**config.mk**
```make
export PLATFORM = ihp-sg13g2
export DESIGN_NAME = tdm_demux4
export DESIGN_NICKNAME = d
export VERILOG_FILES = /design/src/rtl/tdm_demux_pkg.sv /design/src/rtl/tdm_slot_ctr.sv /design/src/rtl/tdm_demux4.sv
export SDC_FILE = /design/constraint.sdc
export NUM_CORES = 1
export LEC_CHECK = 0
export ABC_AREA = 1
export BUFFER_PORTS_ARGS = -buffer_cell sg13g2_buf_2
export CORE_ASPECT_RATIO = 1.2
export CORE_MARGIN = 20
export CORE_UTILIZATION = 30
export CTS_CLUSTER_SIZE = 8
export DETAILED_ROUTE_END_ITERATION = 16
export MAX_ROUTING_LAYER = Metal4
export SKIP_LAST_GASP = 1
export SYNTH_ARGS = -nofsm -noshare
export SYNTH_HDL_FRONTEND = slang
export SYNTH_SLANG_ARGS = --single-unit
```
**constraint.sdc**
```tcl
create_clock -name clk -period 2 [get_ports clk]
set_input_delay 0.2 -clock clk [delete_from_list [all_inputs] [get_ports clk]]
set_output_delay 0.2 -clock clk [all_outputs]
set_load 0.01 [all_outputs]
```
**src/rtl/tdm_demux_pkg.sv**
```systemverilog
// Shared types and constants for the four-lane TDM demultiplexer.
package tdm_demux_pkg;
  localparam int LANES     = 4;
  localparam int ERR_LIMIT = 3;

  typedef logic [1:0] slot_t;
  typedef enum logic {HUNT = 1'b0, LOCKED = 1'b1} state_t;
endpackage

```
**src/rtl/tdm_slot_ctr.sv**
```systemverilog
// Slot counter: clears on rst/clr, loads 1 on a sync beat, increments per beat.
module tdm_slot_ctr
  import tdm_demux_pkg::*;
(
  input  logic  clk,
  input  logic  rst,
  input  logic  clr_i,
  input  logic  load_i,
  input  logic  inc_i,
  output slot_t slot_o,
  output logic  wrap_o
);
  slot_t slot_q;

  always_ff @(posedge clk) begin
    if (rst || clr_i)  slot_q <= '0;
    else if (load_i)   slot_q <= slot_t'(1);
    else if (inc_i)    slot_q <= slot_q + slot_t'(1);
  end

  assign slot_o = slot_q;
  // Wrap marks the slot-3 beat that completes a frame.
  assign wrap_o = inc_i && !load_i && (slot_q == slot_t'(3));
endmodule

```
**src/rtl/tdm_demux4.sv**
```systemverilog
// Four-lane TDM demultiplexer: steers slot k of a framed beat stream to lane k.
// Optional realign checking is enabled by defining TDM_DEMUX_SYNC_CHECK_EN.
module tdm_demux4
  import tdm_demux_pkg::*;
#(
  parameter int WIDTH = 8
) (
  input  logic             clk,
  input  logic             rst,
  input  logic [WIDTH-1:0] din,
  input  logic             din_valid,
  input  logic             frame_sync,
  output logic [WIDTH-1:0] dout0,
  output logic [WIDTH-1:0] dout1,
  output logic [WIDTH-1:0] dout2,
  output logic [WIDTH-1:0] dout3,
  output logic [3:0]       lane_valid,
  output logic             frame_done,
  output logic             locked,
  output logic             sync_err
);
  state_t                       state_q, state_d;
  logic [LANES-1:0][WIDTH-1:0]  dout_q;
  logic [LANES-1:0]             lane_valid_q;
  logic                         frame_done_q;
  slot_t                        slot, wr_lane;
  logic                         wr_en, load, inc, clr, wrap;
`ifdef TDM_DEMUX_SYNC_CHECK_EN
  logic [1:0]                   err_cnt_q, err_cnt_d;
  logic                         sync_err_q, sync_err_d;
`endif

  tdm_slot_ctr u_slot (
    .clk    (clk),
    .rst    (rst),
    .clr_i  (clr),
    .load_i (load),
    .inc_i  (inc),
    .slot_o (slot),
    .wrap_o (wrap)
  );

  always_comb begin
    state_d = state_q;
    wr_en   = 1'b0;
    wr_lane = '0;
    load    = 1'b0;
    inc     = 1'b0;
    clr     = 1'b0;
`ifdef TDM_DEMUX_SYNC_CHECK_EN
    err_cnt_d  = err_cnt_q;
    sync_err_d = 1'b0;
`endif
    if (din_valid) begin
      if (state_q == HUNT) begin
        if (frame_sync) begin
          wr_en   = 1'b1;
          load    = 1'b1;
          state_d = LOCKED;
`ifdef TDM_DEMUX_SYNC_CHECK_EN
          err_cnt_d = '0;
`endif
        end
      end else if (frame_sync && slot != slot_t'(0)) begin
        // Realign: sync seen mid-frame restarts at slot 0.
`ifdef TDM_DEMUX_SYNC_CHECK_EN
        sync_err_d = 1'b1;
        if (err_cnt_q == 2'(ERR_LIMIT - 1)) begin
          clr       = 1'b1;
          state_d   = HUNT;
          err_cnt_d = '0;
        end else begin
          wr_en     = 1'b1;
          load      = 1'b1;
          err_cnt_d = err_cnt_q + 2'd1;
        end
`else
        wr_en = 1'b1;
        load  = 1'b1;
`endif
      end else begin
        wr_en   = 1'b1;
        wr_lane = slot;
        inc     = 1'b1;
`ifdef TDM_DEMUX_SYNC_CHECK_EN
        if (slot == slot_t'(3)) err_cnt_d = '0;
`endif
      end
    end
  end

  always_ff @(posedge clk) begin
    if (rst) begin
      state_q      <= HUNT;
      dout_q       <= '0;
      lane_valid_q <= '0;
      frame_done_q <= 1'b0;
`ifdef TDM_DEMUX_SYNC_CHECK_EN
      err_cnt_q    <= '0;
      sync_err_q   <= 1'b0;
`endif
    end else begin
      state_q      <= state_d;
      lane_valid_q <= wr_en ? (LANES'(1) << wr_lane) : '0;
      frame_done_q <= wrap;
      if (wr_en) dout_q[wr_lane] <= din;
`ifdef TDM_DEMUX_SYNC_CHECK_EN
      err_cnt_q    <= err_cnt_d;
      sync_err_q   <= sync_err_d;
`endif
    end
  end

  assign dout0      = dout_q[0];
  assign dout1      = dout_q[1];
  assign dout2      = dout_q[2];
  assign dout3      = dout_q[3];
  assign lane_valid = lane_valid_q;
  assign frame_done = frame_done_q;
  assign locked     = (state_q == LOCKED);
`ifdef TDM_DEMUX_SYNC_CHECK_EN
  assign sync_err   = sync_err_q;
`else
  assign sync_err   = 1'b0;
`endif
endmodule
```
Word level (Yosys, flattened, before mapping) --
Index checks and enable logic that the tools add are counted. W data, S select, Z words.
Word-level totals: register bits 40, logic and storage cells 41
Operators by class: add/subtract/negate cells 1, $lt $le $gt $ge 2, eq/ne operators 1, shifts and indexed selects 1, mux-type cells 17, bitwise logic cells 1, reductions and logical operators 9
Operators by type and width (number):
- $bwmux W32 | 1
- $demux W8 S2 | 1
- $mux W1 | 11
- $mux W8 | 1
- $mux W2 | 3
- $logic_and A1 B1 Y1 | 4
- $reduce_bool A2 Y1 | 2
- $reduce_or A2 Y1 | 2
- $shl A1 B2 Y4 const A | 1
- $lt A2 B3 Y1 const B | 1
- $add A2 B1 Y2 const B | 1
- $eq A2 B2 Y1 const B | 1
- $ge A2 B1 Y1 const B | 1
- $logic_not A1 Y1 | 1
- $not A1 Y1 | 1

Logic depth before layout (Yosys ltp) --
Gate-level depths: netlist of run 1.
word-level depth 10, depth in mapped cells 8

Hierarchy --
From an unflattened synthesis of run 1, not the netlist that was laid out.
Second synthesis, totals: cell total of the unflattened synthesis 226, area total of the unflattened synthesis 3739.5 µm²
By module, submodules not included:
- tdm_demux4 | times used 1, cells an instance 210, area each 3527.2 µm², seq. area each 1861.6 µm²
- tdm_slot_ctr | times used 1, cells an instance 16, area each 212.3 µm², seq. area each 98.0 µm²

Worst setup path after synthesis of run 1 --
Ideal clock, no wire load.
kind reg2reg, start point reg state_q (netlist: locked), end point reg dout_q, in the netlist dout2[6], setup time 119 ps, arrival 759 ps, required time 1881 ps, setup slack 1122 ps, stages on the path, launching flop included 7, clock period less this slack 878 ps, cell sequence dfrbpq_1 -> inv_1 -> nor3_2 -> buf_8 -> nand3_1 -> nand2_1 -> nor2_1
On the way: word-level cells in the longest chain between the ends 7
RTL lines:
- start: declaration | RTL line tdm_demux4.sv:22 | state_t state_q, state_d;
- start signal: assignment | RTL line tdm_demux4.sv:103 | state_q <= state_d;
- $mux W2 | RTL line tdm_demux4.sv:55 | if (state_q == HUNT) begin
- $mux W2 | RTL line tdm_demux4.sv:54 | if (din_valid) begin
- $lt A2 B3 Y1 (implied by the code) / $ge A2 B1 Y1 (equally long branches) | RTL line tdm_demux4.sv:106 | if (wr_en) dout_q[wr_lane] <= din;
- $logic_and A1 B1 Y1 (implied by the code) | RTL line tdm_demux4.sv:106
- $mux W8 (implied by the code) | RTL line tdm_demux4.sv:106
- $demux W8 S2 | RTL line tdm_demux4.sv:106
- $bwmux W32 | RTL line tdm_demux4.sv:106
- end signal: indexed assignment | RTL line tdm_demux4.sv:106
- end: declaration | RTL line tdm_demux4.sv:23 | logic [LANES-1:0][WIDTH-1:0] dout_q;
Several ways; a longest one is shown, not always the timed one. A chain may end at the register's enable or synchronous reset.

Final worst setup path of run 1 --
start point reg u_slot.slot_q[1] (netlist: u_slot.slot_o[1]), end point reg dout_q, in the netlist dout2[6]
On the way: word-level cells in the longest chain between the ends 10
RTL lines:
- start: declaration | RTL line tdm_slot_ctr.sv:13 | slot_t slot_q;
- start signal: assignment | RTL line tdm_slot_ctr.sv:17 | else if (load_i) slot_q <= slot_t'(1);
- start signal: assignment | RTL line tdm_slot_ctr.sv:18 | else if (inc_i) slot_q <= slot_q + slot_t'(1);
- $reduce_bool A2 Y1 | RTL line tdm_demux4.sv:64 | end else if (frame_sync && slot != slot_t'(0)) begin
- $logic_and A1 B1 Y1 | RTL line tdm_demux4.sv:64
- $mux W2 * | RTL line tdm_demux4.sv:64
- $mux W2 * | RTL line tdm_demux4.sv:55
- $mux W2 * | RTL line tdm_demux4.sv:54
- $lt A2 B3 Y1 (implied by the code) / $ge A2 B1 Y1 (equally long branches) | RTL line tdm_demux4.sv:106
- $logic_and A1 B1 Y1 (implied by the code) | RTL line tdm_demux4.sv:106
- $mux W8 (implied by the code) | RTL line tdm_demux4.sv:106
- $demux W8 S2 * | RTL line tdm_demux4.sv:106
- $bwmux W32 * | RTL line tdm_demux4.sv:106
Mark *: on every way between the ends. The rest lies on a longest branch, timed or not.

==> flow_summary.yaml, run 1 <==
outcome:
  status: "finished, final reports clean"
power:
  netSwitchingFraction_pct: 15.48
  p_int_w: 0.001298
  combPwrFrac_pct: 5.8
  p_clk_share_pct: 22.0
  total_power_w: 0.001536
  power.switching_w: 0.0002378
  total_leakage_power_nw: 430.5
  p_per_area_nw_per_um2: 361.9
  ir_drop_mv: 4.028
  power_frac_seq_pct: 72.2
floorplanning:
  die_x_um: 137.2
  taps: 0
  dieArea_um2: 21490
  fp.dieH_um: 156.6
  ios: 51
  core_um2: 11000
  rows: 30
  start_util_pct: 30.92
global_route:
  grt_pass1_vias: 1642
  grt_usage_pct: 6.414
  grt_pass1_wl_um: 10520
  antenna_found_initial: 0
  overflow: 0
  grt_max_degree: 9
worst_setup_path:
  crit_path_max_incr_delay_ps: 240
  r2r_end: "dout2[6]"
  crit_buf_inv: 3
  path_common_cell: "buf_1"
  crit_start: "u_slot.slot_o[1]"
  required_ps: 2110
  cp_top_family: "buffers and inverters"
  rrSetupSlack_ps: 910
  path_max_fanout: 8
  r2r_cells: 7
  endpoint_kind: "flip-flop"
  cp-start-kind: "flip-flop"
  path_depth: 7
  cp_slowest_cell: "dfrbpq_1"
  worstPathArrival_ps: 1200
  crit_chain: "inv_1 -> nor2_2 -> buf_1 -> buf_1 -> nand3_1 -> nand2_1 -> nor2_1"
  crit_end: "dout2[6]"
  r2r_start: "u_slot.slot_o[1]"
  crit_type: "flip-flop to flip-flop"
yosys:
  synth_area_um2: 3400
  synth_area_leaders: "dfrbpq_1, nand2_1, nor2_1, nand3_1, inv_1"
  dominantRegCellSynth: "dfrbpq_1"
  synth-compound-area-share_pct: 2.668
  synth_cell_types: 20
  yosysWarningCount: 1
  muxShareOfSynthArea_pct: 0
  yosysTopAreaCellShare_pct: 57.63
  ys_seq_area_share_pct: 57.63
  syn_area_per_cell_um2: 15.67
  yosysTopAreaCell: "dfrbpq_1"
  synth.most_common_cell: "nand2_1"
  synthCells: 217
  synth_comb_area_leader: "simple AND/OR/NAND/NOR gates"
  ys_ff_latch: 40
  synthXorXnorAreaFrac_pct: 0
  synth-simple-area-share_pct: 32.18
  synth_commonest_cells: "nand2_1, dfrbpq_1, nor2_1"
drt:
  drt-metal2-wl_um: 3819
  routed_via_density: 4.811
  drt-initial-drc-count: 61
  drc_errors: 0
  wl_metal4_um: 54
  metal3_length_um: 2838
  avgRoutedWirePerCell_um: 21.11
  ant_nets: 0
  drt_wl_total_um: 6713
  via_count: 1530
  first_pass_iters: 4
clock_tree:
  cts-root-buf: "buf_4"
  cts_buffer_depth: 2
  numCtsBuffers: 9
  cts_tree: "built"
  cts_setup_buffers: 0
  cts_resized: 0
  h-tree-depth: 3
  cts_sinks: 40
  clock_latency_ps: 230
  path_clk_slew_ps: 40
  hold_buffers: 0
placed_design:
  dp_hpwl_um: 5418
  pre_cts_slack_ps: 880.0
  dpl_cell_area_um2: 4113
  gp_congestion: 0.6193
  io_buffers: 49
final_layout:
  fin_area_um2: 4244
  antenna_cells: 0
  area_delta_synth_final_pct: 24.81
  layout-drive-gt1-share_pct: 22.01
  finalNetCount: 332
timing:
  finalCritPeriodShare_pct: 54.53
  worst_pin_slew_ps: 224.3
  rsz0062_at_grt: "no"
  relSlewSlack_pct: 91.05
  finalCriticalPeriod_ps: 1091
  finalSetupViolations: 0
  fin_skew_ps: 4.487
  finalSetupTns_ps: 0
  holdWs_ps: 132.8
  drv_fanout: 0
  fin_ws_ps: 909.4
  max_freq_mhz: 917.0
  hold_violations: 0
  slew_viol_final: 0
min_path:
  min_from: "rst"
  min_path_type: "input port to flip-flop"
flow_run:
  cap_violations: 0
per-stage QoR:
step,instances,utilization [%]
after detailed placement,309,37.41
after floorplan,256,-
after CTS,318,38.60
after global placement,309,37.41
after global routing,318,38.60
final,318,38.60
flip-flops by register name, indices dropped and copies added, names as in the netlist:
signal	cells
frame_done	1
u_slot.slot_o	2
dout3	8
dout1	8
dout2	8
dout0	8
locked	1
lane_valid	4
power by group through the flow:
stage	clock [W]	combinational (W)	sequential (W)
after floorplan	0	0.0000515	0.00112
after global placement	0	0.0000881	0.00112
after detailed placement	0	0.0000891	0.00112
after CTS	0.000350	0.0000893	0.00111
after global routing	0.000381	0.000102	0.00111
final	0.000337	0.0000895	0.00111
placed cells by master, fill, tap and decap left out, drive strengths merged:
master,count
a21oi,9
buf,71
dfrbpq,40
inv,24
nand2,45
nand3,26
nand3b,1
nor2,40
nor2b,9
nor3,11
o21ai,1
tiehi,40
tielo,1
logic make-up after synthesis:
group,Yosys count
other,2
and+or+nand+nor,132
DFF,40
AOI/OAI and AO/OA,10
buffers and inverters,33
metal layers:
metal	GRT usage, %	vias up	share of wire [%]
Metal2	12.61	647	57
Metal1	-	874	-
Metal5	-	-	0
Metal3	6.574	9	42
Metal4	0	0	0.80
layout make-up:
class | instances | area (um^2)
inverters | 24 | 132.5
multi-input cells | 142 | 1185
fillers | 741 | 6751
flip-flops and latches | 40 | 1960
clock buffers | 9 | 130.6
tie cells | 41 | 297.6
repair buffers | 62 | 538.9
worst register-to-register path, stage by stage, from the launching register on:
cell      delay, ps
dfrbpq_1        240
inv_1           100
nor2_2          110
buf_1           150
buf_1           180
nand3_1         110
nand2_1          50
nor2_1           40
worst min-delay path by stage:
stage | end | slack (ps) | cells after the start
global placement | dout2[1] | 280 | 2
floorplan | dout0[0] | 260 | 1
detailed placement | dout2[4] | 280 | 2
CTS | dout0[2] | 130 | 2
finish | dout0[2] | 130 | 2
global route | dout0[2] | 120 | 2
(Power assumes the default switching activity.)
==> inputs of run 2 (changes only) <==
==> constraint.sdc (replaced) <==
create_clock -name clk -period 1.1 [get_ports clk]
set_input_delay 0.11 -clock clk [delete_from_list [all_inputs] [get_ports clk]]
set_output_delay 0.11 -clock clk [all_outputs]
set_load 0.01 [all_outputs]
==> run 2 against run 1 <==
Routed wire length decreased by 0.55%. First-iteration DRC count is 9.8% higher. Die area stayed put. Clock power is 81% higher. Critical endpoint is now dout1[5].
==> flow_summary.yaml, run 2 (synthesized netlist as in run 1, its figures left out) <==
power:
  p_per_area_nw_per_um2: 649.1
  ir_drop_mv: 3.804
  total_leakage_power_nw: 429.1
clock_tree:
  h-tree-depth: 3
  cts-root-buf: "buf_4"
  cts_buffer_depth: 2
  path_clk_slew_ps: 40
  numCtsBuffers: 9
  cts_sinks: 40
  hold_buffers: 0
  cts_tree: "built"
  clock_latency_ps: 230
timing:
  hold_violations: 0
  slew_viol_final: 0
  drv_fanout: 0
  holdWs_ps: 42.06
  finalCriticalPeriod_ps: 997.8
  finalSetupTns_ps: 0
  fin_skew_ps: 7.297
  finalCritPeriodShare_pct: 90.71
  fin_ws_ps: 102.2
  relSlewSlack_pct: 91.47
  worst_pin_slew_ps: 213.8
  finalSetupViolations: 0
  rsz0062_at_grt: "no"
  max_freq_mhz: 1002
drt:
  ant_nets: 0
  avgRoutedWirePerCell_um: 20.73
  metal3_length_um: 2782
  wl_metal4_um: 75
  via_count: 1540
  drt_wl_total_um: 6676
  highest_layer: "Metal4"
  routed_via_density: 4.783
  drt-metal2-wl_um: 3817
  drt-initial-drc-count: 67
  first_pass_iters: 4
  drc_errors: 0
final_layout:
  regArea_um2: 1960
  fillers: 731
  area_delta_synth_final_pct: 26.73
  final_common_cell: "buf_2"
  multi_input_area_um2: 1185
  layout-drive-gt1-share_pct: 22.98
  finalNetCount: 336
  postLayoutCoreUtil_pct: 39.19
  fin_area_um2: 4309
  final_cell_mix: "buf_2, nand2_1, dfrbpq_1, tiehi, nor2_1"
  antenna_cells: 0
worst_setup_path:
  cp-start-kind: "flip-flop"
  crit_type: "flip-flop to flip-flop"
  required_ps: 1200
  cp_slowest_cell: "dfrbpq_1"
  rrSetupSlack_ps: 100
  worstPathArrival_ps: 1100
  path_max_fanout: 8
  endpoint_kind: "flip-flop"
  crit_chain: "nor2_2 -> nor2_2 -> nor2_2 -> nand3_1 -> buf_2 -> nand2_1 -> nand2_1 -> nor2b_1"
  path_common_cell: "nor2_2"
  crit_path_max_incr_delay_ps: 220
placed_design:
  dp_hpwl_um: 5521
  gp_congestion: 0.6353
  io_buffers: 49
  dpl_cell_area_um2: 4177
  pre_cts_slack_ps: 67.83
floorplanning:
  taps: 0
  die_x_um: 137.2
  fp.dieH_um: 156.6
  start_util_pct: 30.92
  rows: 30
  dieArea_um2: 21490
  ios: 51
  core_um2: 11000
global_route:
  grt_pass1_wl_um: 10270
  grt_usage_pct: 6.342
  grt_max_degree: 9
  overflow: 0
  antenna_found_initial: 0
  grt_pass1_vias: 1637
flow_run:
  cap_violations: 0
outcome:
  status: "finished, final reports clean"
min_path:
  min_path_type: "input port to flip-flop"
run 2: cell types whose count changed in the layout (fill, tap and decap cells not counted):
cell and delta:
buf_8 +2, buf_2 +2
run 2: path summary, 6_finish.rpt:
path | startpoint | endpoint | cells past startpoint
max | u_slot.slot_o[0] | dout1[5] | 8
min | rst | dout0[2] | 2
max reg2reg | u_slot.slot_o[0] | dout1[5] | 8
min reg2reg | dout2[6] | dout2[6] | 2
run 2: per-layer routing:
metal	GRT usage [%]	vias to the layer above
Metal1	-	880
Metal3	6.832	16
Metal4	0	0
Metal2	12.00	644
Metal5	-	-
run 2: through the flow:
| stage | total power [W] | cells |
|---|---|---|
| floorplan | 0.002138 | 256 |
| global placement | 0.002207 | 313 |
| detailed placement | 0.002210 | 313 |
| CTS | 0.002823 | 322 |
| global route | 0.002899 | 322 |
| finish | 0.002797 | 322 |
run 2: where the power goes:
part           switching [W]  total (W)  internal, W
Sequential         0.0000121    0.00202      0.00200
Combinational       0.000109   0.000170    0.0000611
Clock               0.000311   0.000611     0.000299
Total               0.000432    0.00280      0.00236
run 2: repair_timing:
| action | CTS | global route |
|---|---|---|
| endpoints found under the setup margin | 0 | 2 |
| setup buffers | 0 | 0 |
| gates resized for setup | 0 | 1 |
run 2: area by class of cell:
class	instances	area share [%]
flip-flops and latches	40	45.47
multi-input cells	142	27.49
repair buffers	66	14.02
tie cells	41	6.905
inverters	24	3.074
clock buffers	9	3.032
run 2: critical path: cells and delay by family, from the launching register on:
kind | cells | cell delay, ps
buf+inv | 1 | 140
flops | 1 | 220
simple gates | 7 | 510
==> inputs of run 3 (changes only) <==
--- a/config.mk
+++ b/config.mk
@@ -10,9 +10,10 @@
 export CORE_ASPECT_RATIO = 1.2
 export CORE_MARGIN = 20
 export CORE_UTILIZATION = 30
-export CTS_CLUSTER_SIZE = 8
+export CTS_CLUSTER_SIZE = 5
 export DETAILED_ROUTE_END_ITERATION = 16
 export MAX_ROUTING_LAYER = Metal4
+export PLACE_DENSITY = 0.59
 export SKIP_LAST_GASP = 1
 export SYNTH_ARGS = -nofsm -noshare
 export SYNTH_HDL_FRONTEND = slang
==> constraint.sdc (replaced) <==
create_clock -name clk -period 1.2 [get_ports clk]
set_input_delay 0.12 -clock clk [delete_from_list [all_inputs] [get_ports clk]]
set_output_delay 0.12 -clock clk [all_outputs]
set_load 0.01 [all_outputs]
==> run 3 against run 2 <==
Worst hold slack better by 24 ps. Total power down 8.3%. Routed wire length up 4.0%. Sequential share of layout area up 0.37 points. Clock skew down 1.9 ps. Via count down 0.45%. Setup slack better by 71 ps.
==> flow_summary.yaml, run 3 (synthesized netlist as in run 1, its figures left out) <==
outcome:
  status: "finished, final reports clean"
worst_setup_path:
  path_common_cell: "nand2_1"
  crit_chain: "nor2_1 -> nor3_2 -> nand3_1 -> buf_1 -> nand2_1 -> nand2_1 -> nor2b_1"
  endpoint_kind: "flip-flop"
  cp_slowest_cell: "dfrbpq_1"
  path_max_fanout: 8
  cp-start-kind: "flip-flop"
  required_ps: 1300
  crit_start: "locked"
  crit_buf_inv: 1
  r2r_start: "locked"
  cp_top_family: "simple AND/OR/NAND/NOR gates"
  crit_type: "flip-flop to flip-flop"
  worstPathArrival_ps: 1130
  crit_path_max_incr_delay_ps: 230
drt:
  first_pass_iters: 4
  drt-metal2-wl_um: 4216
  drt-initial-drc-count: 40
  ant_nets: 0
  drt_wl_total_um: 6943
  via_count: 1533
  avgRoutedWirePerCell_um: 21.56
  drc_errors: 0
  routed_via_density: 4.761
  wl_metal4_um: 24
  metal3_length_um: 2702
power:
  p_int_w: 0.002164
  total_leakage_power_nw: 430.6
  combPwrFrac_pct: 5.9
  power.switching_w: 0.0004000
  p_per_area_nw_per_um2: 600.0
  netSwitchingFraction_pct: 15.59
  ir_drop_mv: 6.834
  power_frac_seq_pct: 72.0
  p_clk_share_pct: 22.0
clock_tree:
  cts-root-buf: "buf_4"
  cts_sinks: 40
  numCtsBuffers: 9
  hold_buffers: 0
  cts_tree: "built"
  h-tree-depth: 3
  clock_latency_ps: 230
  cts_resized: 0
  path_clk_slew_ps: 40
  cts_buffer_depth: 2
  cts_setup_buffers: 0
min_path:
  min_from: "rst"
  min_path_type: "input port to flip-flop"
placed_design:
  io_buffers: 49
  dp_hpwl_um: 5766
  pre_cts_slack_ps: 180.5
  dpl_cell_area_um2: 4144
  gp_congestion: 0.6266
global_route:
  metal3_usage_pct: 6.526
  antenna_found_initial: 0
  use_metal4_pct: 0
  busiest_layer: "Metal2"
  grt_use_metal2_pct: 13.12
  grt_max_degree: 9
  grt_pass1_wl_um: 10750
  grt_usage_pct: 6.547
  grt_pass1_vias: 1685
  overflow: 0
timing:
  drv_fanout: 0
  finalSetupTns_ps: 0
  max_freq_mhz: 973.5
  finalCriticalPeriod_ps: 1027
  relSlewSlack_pct: 93.20
  rsz0062_at_grt: "no"
  finalCritPeriodShare_pct: 85.60
  finalSetupViolations: 0
  hold_violations: 0
  fin_skew_ps: 5.349
  fin_ws_ps: 172.7
  slew_viol_final: 0
  worst_pin_slew_ps: 170.5
final_layout:
  fin_area_um2: 4275
  fillers: 732
  layout-drive-gt1-share_pct: 22.05
  regArea_um2: 1960
  area_delta_synth_final_pct: 25.72
  final_cell_mix: "buf_2, nand2_1, dfrbpq_1, tiehi, nor2_1"
  multi_input_area_um2: 1185
  postLayoutCoreUtil_pct: 38.88
  final_common_cell: "buf_2"
  antenna_cells: 0
  finalNetCount: 336
floorplanning:
  ios: 51
  die_x_um: 137.2
  rows: 30
  taps: 0
  fp.dieH_um: 156.6
  dieArea_um2: 21490
  core_um2: 11000
  start_util_pct: 30.92
flow_run:
  cap_violations: 0
[run 3: area by class of cell]
| type | count | area share, % |
|---|---|---|
| clock buffer | 9 | 3.056 |
| inverter | 24 | 3.098 |
| multi-input combinational | 142 | 27.72 |
| sequential | 40 | 45.84 |
| tie | 41 | 6.961 |
| timing repair buffer | 66 | 13.33 |
[run 3: through the flow]
step	power, W	cells	hold WS [ps]
6_report	0.002565	322	65.79
4_1_cts	0.002590	322	53.16
5_1_grt	0.002652	322	50.94
3_3_place_gp	0.002021	313	281.1
2_1_floorplan	0.001960	256	178.7
3_5_place_dp	0.002023	313	283.7
[run 3: final timing paths]
kind / depth (start not counted) / end / slack, ps
worst max register to register: 7 / dout1[4] / 170
worst min register to register: 2 / dout2[1] / 290
worst max-delay path: 7 / dout1[4] / 170
worst min-delay path: 2 / dout0[2] / 70
[run 3: layer usage]
layer   share of wire (%)  vias to the layer above
Metal5                  0                        -
Metal4               0.35                        0
Metal3                 39                        3
Metal2                 61                      653
Metal1                  -                      877
[run 3: power groups by stage]
stage | logic (W) | clock network (W) | registers (W)
2_1_floorplan | 0.0000859 | 0 | 0.00187
3_3_place_gp | 0.000152 | 0 | 0.00187
3_5_place_dp | 0.000153 | 0 | 0.00187
4_1_cts | 0.000154 | 0.000588 | 0.00185
5_1_grt | 0.000175 | 0.000630 | 0.00185
6_report | 0.000152 | 0.000565 | 0.00185
